File: config.mk
export PLATFORM = asap7
export DESIGN_NAME = serializador
export DESIGN_NICKNAME = d
export VERILOG_FILES = /design/src/rtl/serializador_pkg.sv /design/src/rtl/serializador.sv
export SDC_FILE = /design/constraint.sdc
export NUM_CORES = 1
export LEC_CHECK = 0
export BUFFER_PORTS_ARGS = -buffer_cell BUFx2_ASAP7_75t_R
export CORE_ASPECT_RATIO = 1.2
export CORE_MARGIN = 1.2
export CORE_UTILIZATION = 52
export CORNER = BC
export CTS_BUF_LIST = BUFx4_ASAP7_75t_R BUFx8_ASAP7_75t_R
export DETAILED_ROUTE_END_ITERATION = 7
export PLACE_DENSITY = 0.78
export SLEW_MARGIN = 10
export SYNTH_ARGS = -nofsm -noshare
export SYNTH_HDL_FRONTEND = slang
export SYNTH_SLANG_ARGS = --single-unit
File: constraint.sdc
# times in ps, capacitances in fF
create_clock -name clock -period 160 [get_ports clock]
set_clock_uncertainty 20 [all_clocks]
set_input_delay 8 -clock clock [delete_from_list [all_inputs] [get_ports clock]]
set_output_delay 8 -clock clock [all_outputs]
set_load 2 [all_outputs]
File: src/rtl/serializador_pkg.sv
// Types and defaults shared by the serializer and the downstream registrador.
package serializador_pkg;
  typedef enum logic {IDLE = 1'b0, SHIFT = 1'b1} state_t;
  localparam int DEF_WIDTH = 4;
  localparam int REG_WIDTH = 4;
endpackage

File: src/rtl/serializador.sv
// Parallel-to-serial converter with a one-word holding buffer so words stream gap-free.
module serializador
  import serializador_pkg::*;
#(
  parameter int WIDTH     = DEF_WIDTH,
  parameter bit MSB_FIRST = 1'b1
) (
  input  logic             clock,
  input  logic             reset,
  input  logic [WIDTH-1:0] data_in,
  input  logic             load_valid,
  output logic             load_ready,
  output logic             serial_out,
  output logic             frame_out,
  output logic             busy
);

  localparam int CW = $clog2(WIDTH);
  localparam logic [CW-1:0] LAST = CW'(WIDTH - 1);

  state_t           state;
  logic [CW-1:0]    cnt;
  logic [WIDTH-1:0] sr;
  logic [WIDTH-1:0] buf_q;
  logic             buf_full;
  logic             accept;

  function automatic logic first_bit(input logic [WIDTH-1:0] w);
    return MSB_FIRST ? w[WIDTH-1] : w[0];
  endfunction

  function automatic logic [WIDTH-1:0] shifted(input logic [WIDTH-1:0] w);
    return MSB_FIRST ? (w << 1) : (w >> 1);
  endfunction

  assign load_ready = ~buf_full;
  assign accept     = load_valid & load_ready;
  assign busy       = (state == SHIFT);

  // The first bit is driven straight into serial_out on load, so sr only
  // holds the bits still to come; that keeps serial_out registered with no bubble.
  always_ff @(posedge clock or negedge reset) begin
    if (!reset) begin
      state      <= IDLE;
      cnt        <= '0;
      sr         <= '0;
      buf_q      <= '0;
      buf_full   <= 1'b0;
      serial_out <= 1'b0;
      frame_out  <= 1'b0;
    end else begin
      frame_out <= 1'b0;
      case (state)
        IDLE: begin
          if (accept) begin
            sr         <= shifted(data_in);
            serial_out <= first_bit(data_in);
            cnt        <= '0;
            state      <= SHIFT;
          end
        end
        SHIFT: begin
          if (cnt != LAST) begin
            serial_out <= first_bit(sr);
            sr         <= shifted(sr);
            cnt        <= cnt + CW'(1);
            if (accept) begin
              buf_q    <= data_in;
              buf_full <= 1'b1;
            end
          end else begin
            frame_out <= 1'b1;
            cnt       <= '0;
            if (buf_full) begin
              sr         <= shifted(buf_q);
              serial_out <= first_bit(buf_q);
              buf_q      <= '0;
              buf_full   <= 1'b0;
            end else if (accept) begin
              sr         <= shifted(data_in);
              serial_out <= first_bit(data_in);
            end else begin
              sr         <= '0;
              serial_out <= 1'b0;
              state      <= IDLE;
            end
          end
        end
        default: state <= IDLE;
      endcase
    end
  end

endmodule

* Word-level counts from Yosys, hierarchy flattened
Index checks and enable logic that the tools add are counted.
** Operators by class
- Add/subtract/negate cells :: 1
- Equal/unequal tests :: 3
- Multiplexer cells :: 24
- Bitwise logic cells :: 3
- Reduce and logical (&&, ||, !) cells :: 3
** Operators with widths (number)
- 4-bit 2-to-1 mux :: 7
- 1-bit 2-to-1 mux :: 11
- 4-bit case mux with 2 select lines :: 1
- 2-bit inequality test (second input constant) :: 3
- 2-bit 2-to-1 mux :: 2
- 1-bit case mux with 2 select lines :: 2
- 2-bit case mux with 2 select lines :: 1
- 3-bit AND reduction :: 1
- 2-bit by 1-bit adder with 2-bit output (second input constant) :: 1
- 1-bit NOT :: 2
- 2-bit AND reduction :: 1
- 2-bit nonzero test :: 1
- 1-bit bitwise AND :: 1
** Storage, ports and cells
- Register bits after elaboration :: 14
- Output and inout bits :: 4
- Logic and storage cells :: 41

* Longest topological paths before layout
Gate-level depths: netlist of the first run.
- Depth after elaboration :: 6
- Gate-level depth with buffers :: 5

* Worst setup path after synthesis of the first run
No wires, ideal clock.
- Path kind :: register to register
- Start :: register buf_full
- End :: register serial_out
- Setup time :: 14.9 ps
- Data arrival time :: 131.8 ps
- Data required time :: 125.1 ps
- Setup slack :: -6.7 ps
- Cell stages (with the launch flop) :: 5
- Buffers on the path :: 1
- Clock period less this slack :: 166.7 ps
- Cells stage by stage :: DFFASRHQNx1 BUFx2 NAND2x1 AND2x2 AO221x1
** On the way
- Cells in the longest elaborated chain, start to end :: 6
- Elaborated cells between the ends (all ways) :: 7
- Classes of those cells :: eq/ne: 1; mux: 4; bitwise: 2
** Ends and longest elaborated chain
- start, declared :: line serializador.sv:25 : logic buf_full;
- start signal, assigned :: line serializador.sv:48 : buf_full <= 1'b0;
- start signal, assigned :: line serializador.sv:69 : buf_full <= 1'b1;
- start signal, assigned :: line serializador.sv:78 : buf_full <= 1'b0;
- 1-bit NOT :: line serializador.sv:36 : assign load_ready = ~buf_full;
- 1-bit bitwise AND :: line serializador.sv:37 : assign accept = load_valid & load_ready;
- 1-bit 2-to-1 mux :: line serializador.sv:79 : end else if (accept) begin
- 1-bit 2-to-1 mux :: line serializador.sv:74 : if (buf_full) begin
- 1-bit 2-to-1 mux :: line serializador.sv:63 : if (cnt != LAST) begin
- 1-bit case mux with 2 select lines :: line serializador.sv:53 : case (state)
- end signal, assigned :: line serializador.sv:64 : serial_out <= first_bit(sr);
- end signal, assigned :: line serializador.sv:76 : serial_out <= first_bit(buf_q);
- end signal, assigned :: line serializador.sv:81 : serial_out <= first_bit(data_in);
- end, declared :: line serializador.sv:13 : output logic serial_out,
Parallel ways exist; a longest one is shown, timed or not.
A chain may end at the register's enable or synchronous reset.

* Final worst setup path of the first run
- Start :: register state, in the netlist busy
- End :: register buf_q[1]
** On the way
- Cells in the longest elaborated chain, start to end :: 1
** Ends and longest elaborated chain
- start, declared :: line serializador.sv:21 : state_t state;
- start signal, assigned :: line serializador.sv:44 : state <= IDLE;
- start signal, assigned :: line serializador.sv:59 : state <= SHIFT;
- start signal, assigned :: line serializador.sv:85 : state <= IDLE;
- 3-bit AND reduction (no line)
- end signal, assigned :: line serializador.sv:68 : buf_q <= data_in;
- end, declared :: line serializador.sv:24 : logic [WIDTH-1:0] buf_q;
No other way between the ends.

==> reports/qor.yml, run 1 <==
floorplanning:
  ioPinCount: 11
  num_rows: 17
  die_height_um: 7.253
  start_util_pct: 55.64
  core_area_um2: 18.34
  die_w_um: 6.444
  dieArea_um2: 46.74
power_and_ir_drop:
  powerDensity_mw_per_mm2: 48210
  power.share.clock_pct: 14.4
  leakagePower_nw: 6.752
  swShare_pct: 36.03
  p_seq_share_pct: 31.3
  p_total_mw: 0.6909
  power.switching_mw: 0.2490
  combPwrFrac_pct: 54.3
  ir_worst_vdd_v: 0.01112
  internal_power_mw: 0.4419
grt:
  grt_usage_pct: 5.843
  grt_overflow: 0
  grt_pass1_wl_um: 339
  grt_max_degree: 17
  grt_pass1_vias: 812
layout:
  drive_gt1_share_pct: 42.02
  final_util_pct: 78.14
  layoutNonFillerInstCount: 153
  syn_to_final_growth_pct: 40.43
  stdcell_area_um2: 14.33
  fill_cells: 91
  nNetsFinal: 127
  num_antenna_cells: 0
detailed_routing:
  ant_nets: 0
  wl_per_cell_um: 1.320
  route.detailed.drc: 0
  drt-total-wl_um: 202
  drtIter0Drc: 17
  wl_m2_um: 64
  viasPerCell: 5.621
  wl_m3_um: 110
  vias: 860
  drt_pre_antenna_iters: 2
  m4_length_um: 19
clocking:
  cts_tree: "done"
  cts_buffers: 3
  cts_sinks: 13
  clk_latency_ps: 36
  path_clk_slew_ps: 13
  cts_max_level: 1
  root_buffer: "BUFx4"
  cts_buffer_depth: 2
synth:
  yosysMostFrequentCell: "DFFASRHQNx1"
  synth_area_leaders: "DFFASRHQNx1 (48%), AO32x1 (9.1%), AND3x1 (6.9%)"
  syn_inst: 72
  synth_compound_area_share_pct: 19.43
  synthAdderAreaFrac_pct: 0
  ys_seq_elements: 13
  yosysSeqAreaShare_pct: 48.29
  synth_comb_area_leader: "simple AND/OR/NAND/NOR gates"
  synth.top_cell.area_share_pct: 48.29
  ys_warn_count: 1
  synth-xor-area-share_pct: 1.571
  synth_common_cells: "DFFASRHQNx1 (13), INVx1 (11), AND3x1 (8), AO32x1 (8), AND2x2 (6)"
  synth_flop_cell: "DFFASRHQNx1"
  synthSimpleGateAreaFrac_pct: 20.57
  syn_area_per_cell_um2: 0.1418
  yosysTopAreaCell: "DFFASRHQNx1"
  netlist_area_um2: 10.21
  async_reset_ff_share_pct: 100.0
  yosysUniqueCellTypes: 20
status:
  run_status: "completed"
place:
  place.gp.congestion: 0.4843
  hpwl_um: 130
  placed_cell_area_um2: 12.41
  placed_cells: 128
  io_buffers: 10
setup_path:
  worst_setup_path_start_kind: "register"
  rr_worst_depth: 3
  cp.arrival_ps: 167
  crit_fanout: 8
  worstSetupPathType: "register to register"
  worst_setup_path_end_kind: "register"
  worst_ep_required_time_ps: 172
sta:
  grt_setup_unrepaired: "false"
  hold_viol: 0
  finalMaxSlewViolations: 0
  min_period_over_period_pct: 96.88
  setup_tns_ps: 0
  period_minus_slack_ps: 155.0
  maxSlewHeadroom_pct: 85.65
  fmax_mhz: 6451
  finalSetupViolCount: 0
  tightest_slew_ps: 45.91
min_path:
  worstHoldPathCells: 5
  hold_class: "primary input to register"
run:
  drv_cap: 0
## area by class of cell
type	count	area [um2]	area share, %
timing repair buffer	34	2.537	17.70
multi-input combinational	42	4.301	30.01
tie	13	0.5686	3.967
inverter	12	0.5540	3.866
clock buffer	4	0.4082	2.848
timing repair inverter	1	0.04374	0.3052
sequential	13	4.928	34.38
tap	34	0.9914	6.918
## through the flow
stage,setup WS [ps],hold WS [ps]
5_1_grt,0.8448,3.976
4_1_cts,3.275,2.488
2_1_floorplan,-0.5303,-28.90
3_5_place_dp,10.83,-7.772
3_3_place_gp,11.28,-7.812
6_report,4.985,3.607
## what timing repair did
| item | in CTS | in global routing |
|---|---|---|
| resized for setup | 1 | 0 |
| hold buffers | 20 | 0 |
| hold endpoints to repair | 25 | 0 |
| gates cloned | 0 | 1 |
| setup buffers | 0 | 0 |
| endpoints found under the setup margin | 1 | 3 |
## cell usage in the layout (no fill, tap or decap), types with 4 or more instances in the layout
cell type,n
DFFASRHQNx1,13
INVx1,12
BUFx3,4
AND2x2,6
AND3x1,8
TIEHIx1,13
BUFx2,30
AO32x1,8
BUFx4,4
## worst max-delay path, stage by stage (launching register included)
cell	delay (ps)
DFFASRHQNx1	51
BUFx3	24
OR3x1	28
AO32x1	26
## flip-flops by register name, summed over array words and instances (netlist names)
name,cells
buf_full,1
buf_q,4
busy,1
cnt,2
frame_out,1
serial_out,1
sr,3
## power groups by stage
stage | clock [mW] | sequential, mW | combinational [mW]
4_1_cts | 0.101 | 0.215 | 0.370
5_1_grt | 0.105 | 0.218 | 0.392
6_report | 0.0998 | 0.216 | 0.375
3_3_place_gp | 0 | 0.216 | 0.342
3_5_place_dp | 0 | 0.217 | 0.344
2_1_floorplan | 0 | 0.225 | 0.292
## worst paths after layout
kind	slack, ps	endpoint	start
min	4	sr[1]	data_in[0]
min reg2reg	29	buf_q[0]	buf_q[0]
max in group asynchronous	97	cnt[0]	reset
max	5	buf_q[1]	busy
min in group asynchronous	12	serial_out	reset
max reg2reg	5	buf_q[1]	busy
## cells by family (layout without fill, tap and decap cells)
| group | Yosys count | after routing |
|---|---|---|
| and+or+nand+nor | 24 | 24 |
| AOI/OAI and AO/OA | 17 | 17 |
| buffers and inverters | 16 | 51 |
| DFF | 13 | 13 |
| other | 1 | 13 |
| xor gates and xnor gates | 1 | 1 |
## metal layers
metal  share of wire, %  up-vias  GRT usage (%)
M7                    0        -              0
M6                    0        0              0
M5                  4.5        0          2.649
M4                  9.4       15          1.609
M3                   54       54          12.93
M2                   32      461          11.23
M1                    -      330              -
(Power assumes the default switching activity.)
==> run 2, diff against run 1 <==
--- a/config.mk
+++ b/config.mk
@@ -13,6 +13,7 @@
 export CTS_BUF_LIST = BUFx4_ASAP7_75t_R BUFx8_ASAP7_75t_R
 export DETAILED_ROUTE_END_ITERATION = 7
 export PLACE_DENSITY = 0.78
+export SETUP_SLACK_MARGIN = 20.0
 export SLEW_MARGIN = 10
 export SYNTH_ARGS = -nofsm -noshare
 export SYNTH_HDL_FRONTEND = slang
==> run 2 against run 1 <==
Effect of this change:
- maximum frequency is 0.74% higher
- core utilization is 7.1 points higher
- first-iteration DRC count grew 94%
- cell count increased by 4.6%
- clock-buffer cell count decreased by 1
- register-to-register slack barely moved
- total power up 13%
- wire length grew 21%
- non-clock buffer count is 8 higher
- global-route usage up 0.97 points
- critical path type unchanged
- largest cell class unchanged
- highest routed layer unchanged
==> reports/qor.yml, run 2 (synthesized netlist as in run 1, its figures left out) <==
sta:
  fin_ws_ps: 6.121  # was 4.985 ps
  finalSetupViolCount: 0  # unchanged
  grt_setup_unrepaired: "true"  # was false
  maxSlewHeadroom_pct: 86.47  # was 85.65%
  hold_viol: 0  # unchanged
  fmax_mhz: 6499  # was 6451 MHz
  finalMaxSlewViolations: 0  # unchanged
  setup_tns_ps: 0  # unchanged
  min_period_over_period_pct: 96.17  # was 96.88%
  period_minus_slack_ps: 153.9  # was 155.0 ps
  tightest_slew_ps: 43.31  # was 45.91 ps
place:
  place.gp.congestion: 0.4900  # was 0.4843
  io_buffers: 10  # unchanged
  hpwl_um: 142.2  # was 130 um
  dp_slack_ps: 9.567  # was 10.83 ps
grt:
  grt_overflow: 0  # unchanged
  grt_max_degree: 14  # was 17
  grt_pass1_wl_um: 396  # was 339 um
  grt_pass1_vias: 847  # was 812
  grt_usage_pct: 6.811  # was 5.843%
setup_path:
  worst_setup_path_start_kind: "register"  # unchanged
  cp.arrival_ps: 158  # was 167 ps
  cp-startpoint: "buf_full"  # was busy
  worst_setup_path_end_kind: "register"  # unchanged
  worst_ep_required_time_ps: 164  # was 172 ps
  worstSetupPathType: "register to register"  # unchanged
  crit_fanout: 5  # was 8
  timing.rr.start: "buf_full"  # was busy
layout:
  num_antenna_cells: 0  # unchanged
  nNetsFinal: 134  # was 127
  fill_cells: 66  # was 91
  largest_register: "buf_q"  # unchanged
  most-common-layout-cells: "BUFx2 (28), DFFASRHQNx1 (13), TIEHIx1 (13)"  # was BUFx2 (30), DFFASRHQNx1 (13), TIEHIx1 (13)
  final_common_cell: "BUFx2"  # unchanged
  reg_top3: "buf_q: 4 flops, sr: 3 flops, cnt: 2 flops"  # unchanged
  final_util_pct: 85.21  # was 78.14%
  syn_to_final_growth_pct: 53.14  # was 40.43%
  final-seq-area_um2: 4.928  # unchanged
  drive_gt1_share_pct: 47.62  # was 42.02%
  largest_reg_flops: 4  # unchanged
  multi_input_area_um2: 4.564  # was 4.301 um2
min_path:
  min_from: "load_valid"  # was data_in[0]
  hold_class: "primary input to register"  # unchanged
power_and_ir_drop:
  p_total_mw: 0.7819  # was 0.6909 mW
  powerDensity_mw_per_mm2: 50030  # was 48210 mW/mm2
  combPwrFrac_pct: 60.3  # was 54.3%
  leakagePower_nw: 8.262  # was 6.752 nW
  power.switching_mw: 0.2830  # was 0.2490 mW
  ir_worst_vdd_v: 0.01457  # was 0.01112 V
  p_seq_share_pct: 28.4  # was 31.3%
  power.share.clock_pct: 11.4  # was 14.4%
  swShare_pct: 36.19  # was 36.03%
  internal_power_mw: 0.4990  # was 0.4419 mW
floorplanning:
  num_rows: 17  # unchanged
  die_height_um: 7.253  # unchanged
  ioPinCount: 11  # unchanged
  dieArea_um2: 46.74  # unchanged
  start_util_pct: 55.64  # unchanged
  die_w_um: 6.444  # unchanged
  core_area_um2: 18.34  # unchanged
clocking:
  cts_max_level: 1  # unchanged
  cts_tree: "done"  # unchanged
  cts_buffers: 3  # unchanged
  cts_sinks: 13  # unchanged
  cts_buffer_depth: 2  # unchanged
  root_buffer: "BUFx4"  # unchanged
  path_clk_slew_ps: 13  # about the same
  clk_latency_ps: 37  # was 36 ps
detailed_routing:
  vias: 938  # was 860
  wl_per_cell_um: 1.531  # was 1.320 um
  wl_m2_um: 74  # was 64 um
  ant_nets: 0  # unchanged
  wl_m3_um: 128  # was 110 um
  m4_length_um: 32  # was 19 um
  drt-total-wl_um: 245  # was 202 um
  viasPerCell: 5.863  # was 5.621
  drtIter0Drc: 33  # was 17
  drt_pre_antenna_iters: 3  # was 2
  route.detailed.drc: 0  # unchanged
status:
  run_status: "completed"  # unchanged
run:
  drv_cap: 0  # unchanged
run 2: cell types whose count changed in the layout (fill, tap and decap cells not counted):
cell / change
INVx1: -2
AND2x4: +2
OR2x6: +1
BUFx2: -2
OR2x2: -1
AND2x2: -2
BUFx4: -1
BUFx6f: +6
NOR2x2: +1
NOR2x1: -1
INVx4: +1
BUFx3: +4
INVx2: +1
run 2: area by class of cell:
class,instances,share of cell area (%)
Multi-Input combinational cell,42,29.20
Timing Repair Buffer,42,23.13
Tie cell,13,3.638
Inverter,12,3.825
Sequential cell,13,31.53
Clock buffer,3,1.959
Tap cell,34,6.343
Clock inverter,1,0.3731
run 2: repair_timing:
item,CTS,global route
endpoints found under the setup margin,11,14
gates cloned,1,0
gates resized for setup,9,3
pin swaps,2,3
setup buffers,7,1
hold buffers,19,0
endpoints found under the hold margin,25,0
run 2: through the flow:
step                      std cells  instance area, um2  hold WS (ps)
after detailed placement        128               12.50        -7.527
after floorplan                  84               10.89        -28.90
after global routing            160               15.63         9.524
final                           160               15.63         7.759
after CTS                       159               15.41         5.338
after global placement          128               12.50        -7.422
run 2: power by group through the flow:
stage / Combinational [mW] / Clock (mW) / Sequential [mW]
2_1_floorplan: 0.300 / 0 / 0.226
3_3_place_gp: 0.349 / 0 / 0.220
3_5_place_dp: 0.351 / 0 / 0.221
4_1_cts: 0.444 / 0.0889 / 0.221
5_1_grt: 0.490 / 0.0927 / 0.225
6_report: 0.471 / 0.0887 / 0.222
run 2: worst paths after layout:
kind                            cells past startpoint  endpoint  slack (ps)
worst min register to register                      2  buf_q[3]          31
worst max-delay path                                4  buf_q[0]           6
min in group asynchronous                           6     sr[3]          11
max in group asynchronous                           6      busy          98
worst min-delay path                                5  buf_full           8
worst max register to register                      4  buf_q[0]           6
run 2: critical path: stages, from the launching register on:
cell and delay (ps):
DFFASRHQNx1 48, BUFx6f 19, NAND2x2 12, OR3x1 21, AO32x1 20
run 2: metal layers:
metal,part of all wire (%),vias up,track usage [%]
M7,0,-,0
M6,0,0,0
M5,3.7,0,2.649
M4,13,11,1.966
M3,52,81,15.02
M2,30,502,13.45
M1,-,344,-
==> run 3, diff against run 2 <==
--- a/config.mk
+++ b/config.mk
@@ -10,7 +10,7 @@
 export CORE_MARGIN = 1.2
 export CORE_UTILIZATION = 52
 export CORNER = BC
-export CTS_BUF_LIST = BUFx4_ASAP7_75t_R BUFx8_ASAP7_75t_R
+export CTS_BUF_LIST = BUFx2_ASAP7_75t_R BUFx4_ASAP7_75t_R BUFx8_ASAP7_75t_R
 export DETAILED_ROUTE_END_ITERATION = 7
 export PLACE_DENSITY = 0.78
 export SETUP_SLACK_MARGIN = 20.0
==> run 3 against run 2 <==
Effect of this change:
- via count is 6.6% lower
- global-route usage is 0.30 points lower
- wire length is 3.3% lower
- maximum frequency is 1.1% higher
- sequential cell count stayed put
- non-clock buffer count is 4 lower
- critical path depth is 2 lower
==> reports/qor.yml, run 3 (synthesized netlist as in run 1, its figures left out) <==
sta:
  hold_slack_ps: 2.067  # was 7.759 ps
  finalMaxSlewViolations: 0  # unchanged
  grt_setup_unrepaired: "true"  # unchanged
  finalSetupViolCount: 0  # unchanged
  hold_viol: 0  # unchanged
  setup_tns_ps: 0  # unchanged
  min_period_over_period_pct: 95.08  # was 96.17%
  maxSlewHeadroom_pct: 86.45  # was 86.47%
  period_minus_slack_ps: 152.1  # was 153.9 ps
  fmax_mhz: 6573  # was 6499 MHz
  tightest_slew_ps: 43.34  # was 43.31 ps
setup_path:
  worstSetupPathType: "register to output port"  # was register to register
  timing.rr.start: "busy"  # was buf_full
  worst_setup_path_end_kind: "output port"  # was register
  r2r_setup_slack_ps: 9  # was 6 ps
  crit_slowest_cell: "DFFASRHQNx1"  # unchanged
  worst_ep_required_time_ps: 132  # was 164 ps
  worst_setup_path_start_kind: "register"  # unchanged
  cp_slowest_stage_delay_ps: 52  # was 48 ps
  crit_chain: "INVx4, BUFx2"  # was BUFx6f, NAND2x2, OR3x1, AO32x1
  crit_fanout: 16  # was 5
  rr_worst_depth: 3  # was 4
  timing.rr.end: "buf_q[3]"  # was buf_q[0]
  cp.arrival_ps: 124  # was 158 ps
detailed_routing:
  drt_pre_antenna_iters: 4  # was 3
  wl_per_cell_um: 1.519  # was 1.531 um
  ant_nets: 0  # unchanged
  drt-total-wl_um: 237  # was 245 um
  vias: 876  # was 938
  viasPerCell: 5.615  # was 5.863
  drtIter0Drc: 25  # was 33
  route.detailed.drc: 0  # unchanged
layout:
  syn_to_final_growth_pct: 48.86  # was 53.14%
  nNetsFinal: 130  # was 134
  drive_gt1_share_pct: 45.90  # was 47.62%
  largest_register: "buf_q"  # unchanged
  reg_top3: "buf_q: 4 flops, sr: 3 flops, cnt: 2 flops"  # unchanged
  final_util_pct: 82.83  # was 85.21%
  layoutNonFillerInstCount: 156  # was 160
  most-common-layout-cells: "BUFx2 (27), DFFASRHQNx1 (13), TIEHIx1 (13)"  # was BUFx2 (28), DFFASRHQNx1 (13), TIEHIx1 (13)
  final_common_cell: "BUFx2"  # unchanged
  largest_reg_flops: 4  # unchanged
  num_antenna_cells: 0  # unchanged
floorplanning:
  core_area_um2: 18.34  # unchanged
  ioPinCount: 11  # unchanged
  die_height_um: 7.253  # unchanged
  dieArea_um2: 46.74  # unchanged
  num_rows: 17  # unchanged
  die_w_um: 6.444  # unchanged
  start_util_pct: 55.64  # unchanged
place:
  io_buffers: 10  # unchanged
  placed_cells: 128  # unchanged
  place.gp.congestion: 0.4900  # unchanged
  hpwl_um: 142.2  # unchanged
grt:
  grt_usage_pct: 6.511  # was 6.811%
  grt_pass1_wl_um: 381  # was 396 um
  grt_max_degree: 17  # was 14
  grt_pass1_vias: 834  # was 847
  grt_overflow: 0  # unchanged
min_path:
  hold_class: "primary input to register"  # unchanged
  min_from: "load_valid"  # unchanged
  worstHoldPathCells: 4  # was 5
  hold_path_end: "buf_q[3]"  # was buf_full
status:
  run_status: "completed"  # unchanged
clocking:
  cts_buffer_depth: 2  # unchanged
  root_buffer: "BUFx2"  # was BUFx4
  path_clk_slew_ps: 18  # was 13 ps
  clk_latency_ps: 31  # was 37 ps
  cts_sinks: 13  # unchanged
  cts_buffers: 3  # unchanged
  cts_tree: "done"  # unchanged
  cts_max_level: 1  # unchanged
run:
  drv_cap: 0  # unchanged
power_and_ir_drop:
  leakagePower_nw: 7.914  # was 8.262 nW
  p_total_mw: 0.7526  # was 0.7819 mW
  powerDensity_mw_per_mm2: 49540  # was 50030 mW/mm2
  ir_worst_vdd_v: 0.01485  # was 0.01457 V
run 3: changes by cell type in the layout (fill, tap and decap cells not counted):
cell | previous run | this run
BUFx2 | 28 | 27
BUFx3 | 8 | 9
BUFx4 | 3 | 0
BUFx6f | 6 | 5
run 3: metrics by stage:
step,setup WS [ps],area [um2]
6_report,7.867,15.19
5_1_grt,4.554,15.19
4_1_cts,9.940,14.77
3_5_place_dp,9.567,12.50
3_3_place_gp,9.602,12.50
2_1_floorplan,1.773,10.89
run 3: worst max-delay path, delay by kind of cell, from the launching register on:
family,cells,cell delay [ps]
flip-flops,1,52
buffers and inverters,2,38
run 3: how the worst max path moves through the flow:
stage,start,to,slack [ps],cells past startpoint
floorplan,cnt[0],buf_q[0],2,4
global placement,cnt[0],buf_q[0],10,3
detailed placement,cnt[0],buf_q[0],10,3
CTS,busy,busy,10,2
global route,busy,busy,5,2
finish,busy,busy,8,2
run 3: layout make-up:
class	count	area, um2
repair buffers	38	3.266
fillers	64	3.149
clock buffers	3	0.2187
inverters	12	0.5978
multi-input cells	42	4.564
clock inverters	1	0.05832
tie cells	13	0.5686
well taps	34	0.9914
flip-flops and latches	13	4.928
run 3: per-layer routing:
metal	wire, um	share of wire (%)	GRT usage [%]	up-vias
M5	7	3.0	2.365	0
M1	-	-	-	336
M6	0	0	0	0
M3	131	55	15.09	74
M7	0	0	0	-
M4	26	11	1.519	11
M2	72	30	12.48	455
run 3: power breakdown:
part,switching [mW],internal [mW]
Clock,0.0424,0.0273
Combinational,0.209,0.253
Sequential,0.0278,0.192
Total,0.280,0.473
run 3: what timing repair did:
item,CTS,global route
setup endpoints to repair,10,14
hold buffers,14,1
resized for setup,7,7
cloned,1,0
setup buffers,7,1
pin swaps,4,4
endpoints found under the hold margin,24,1
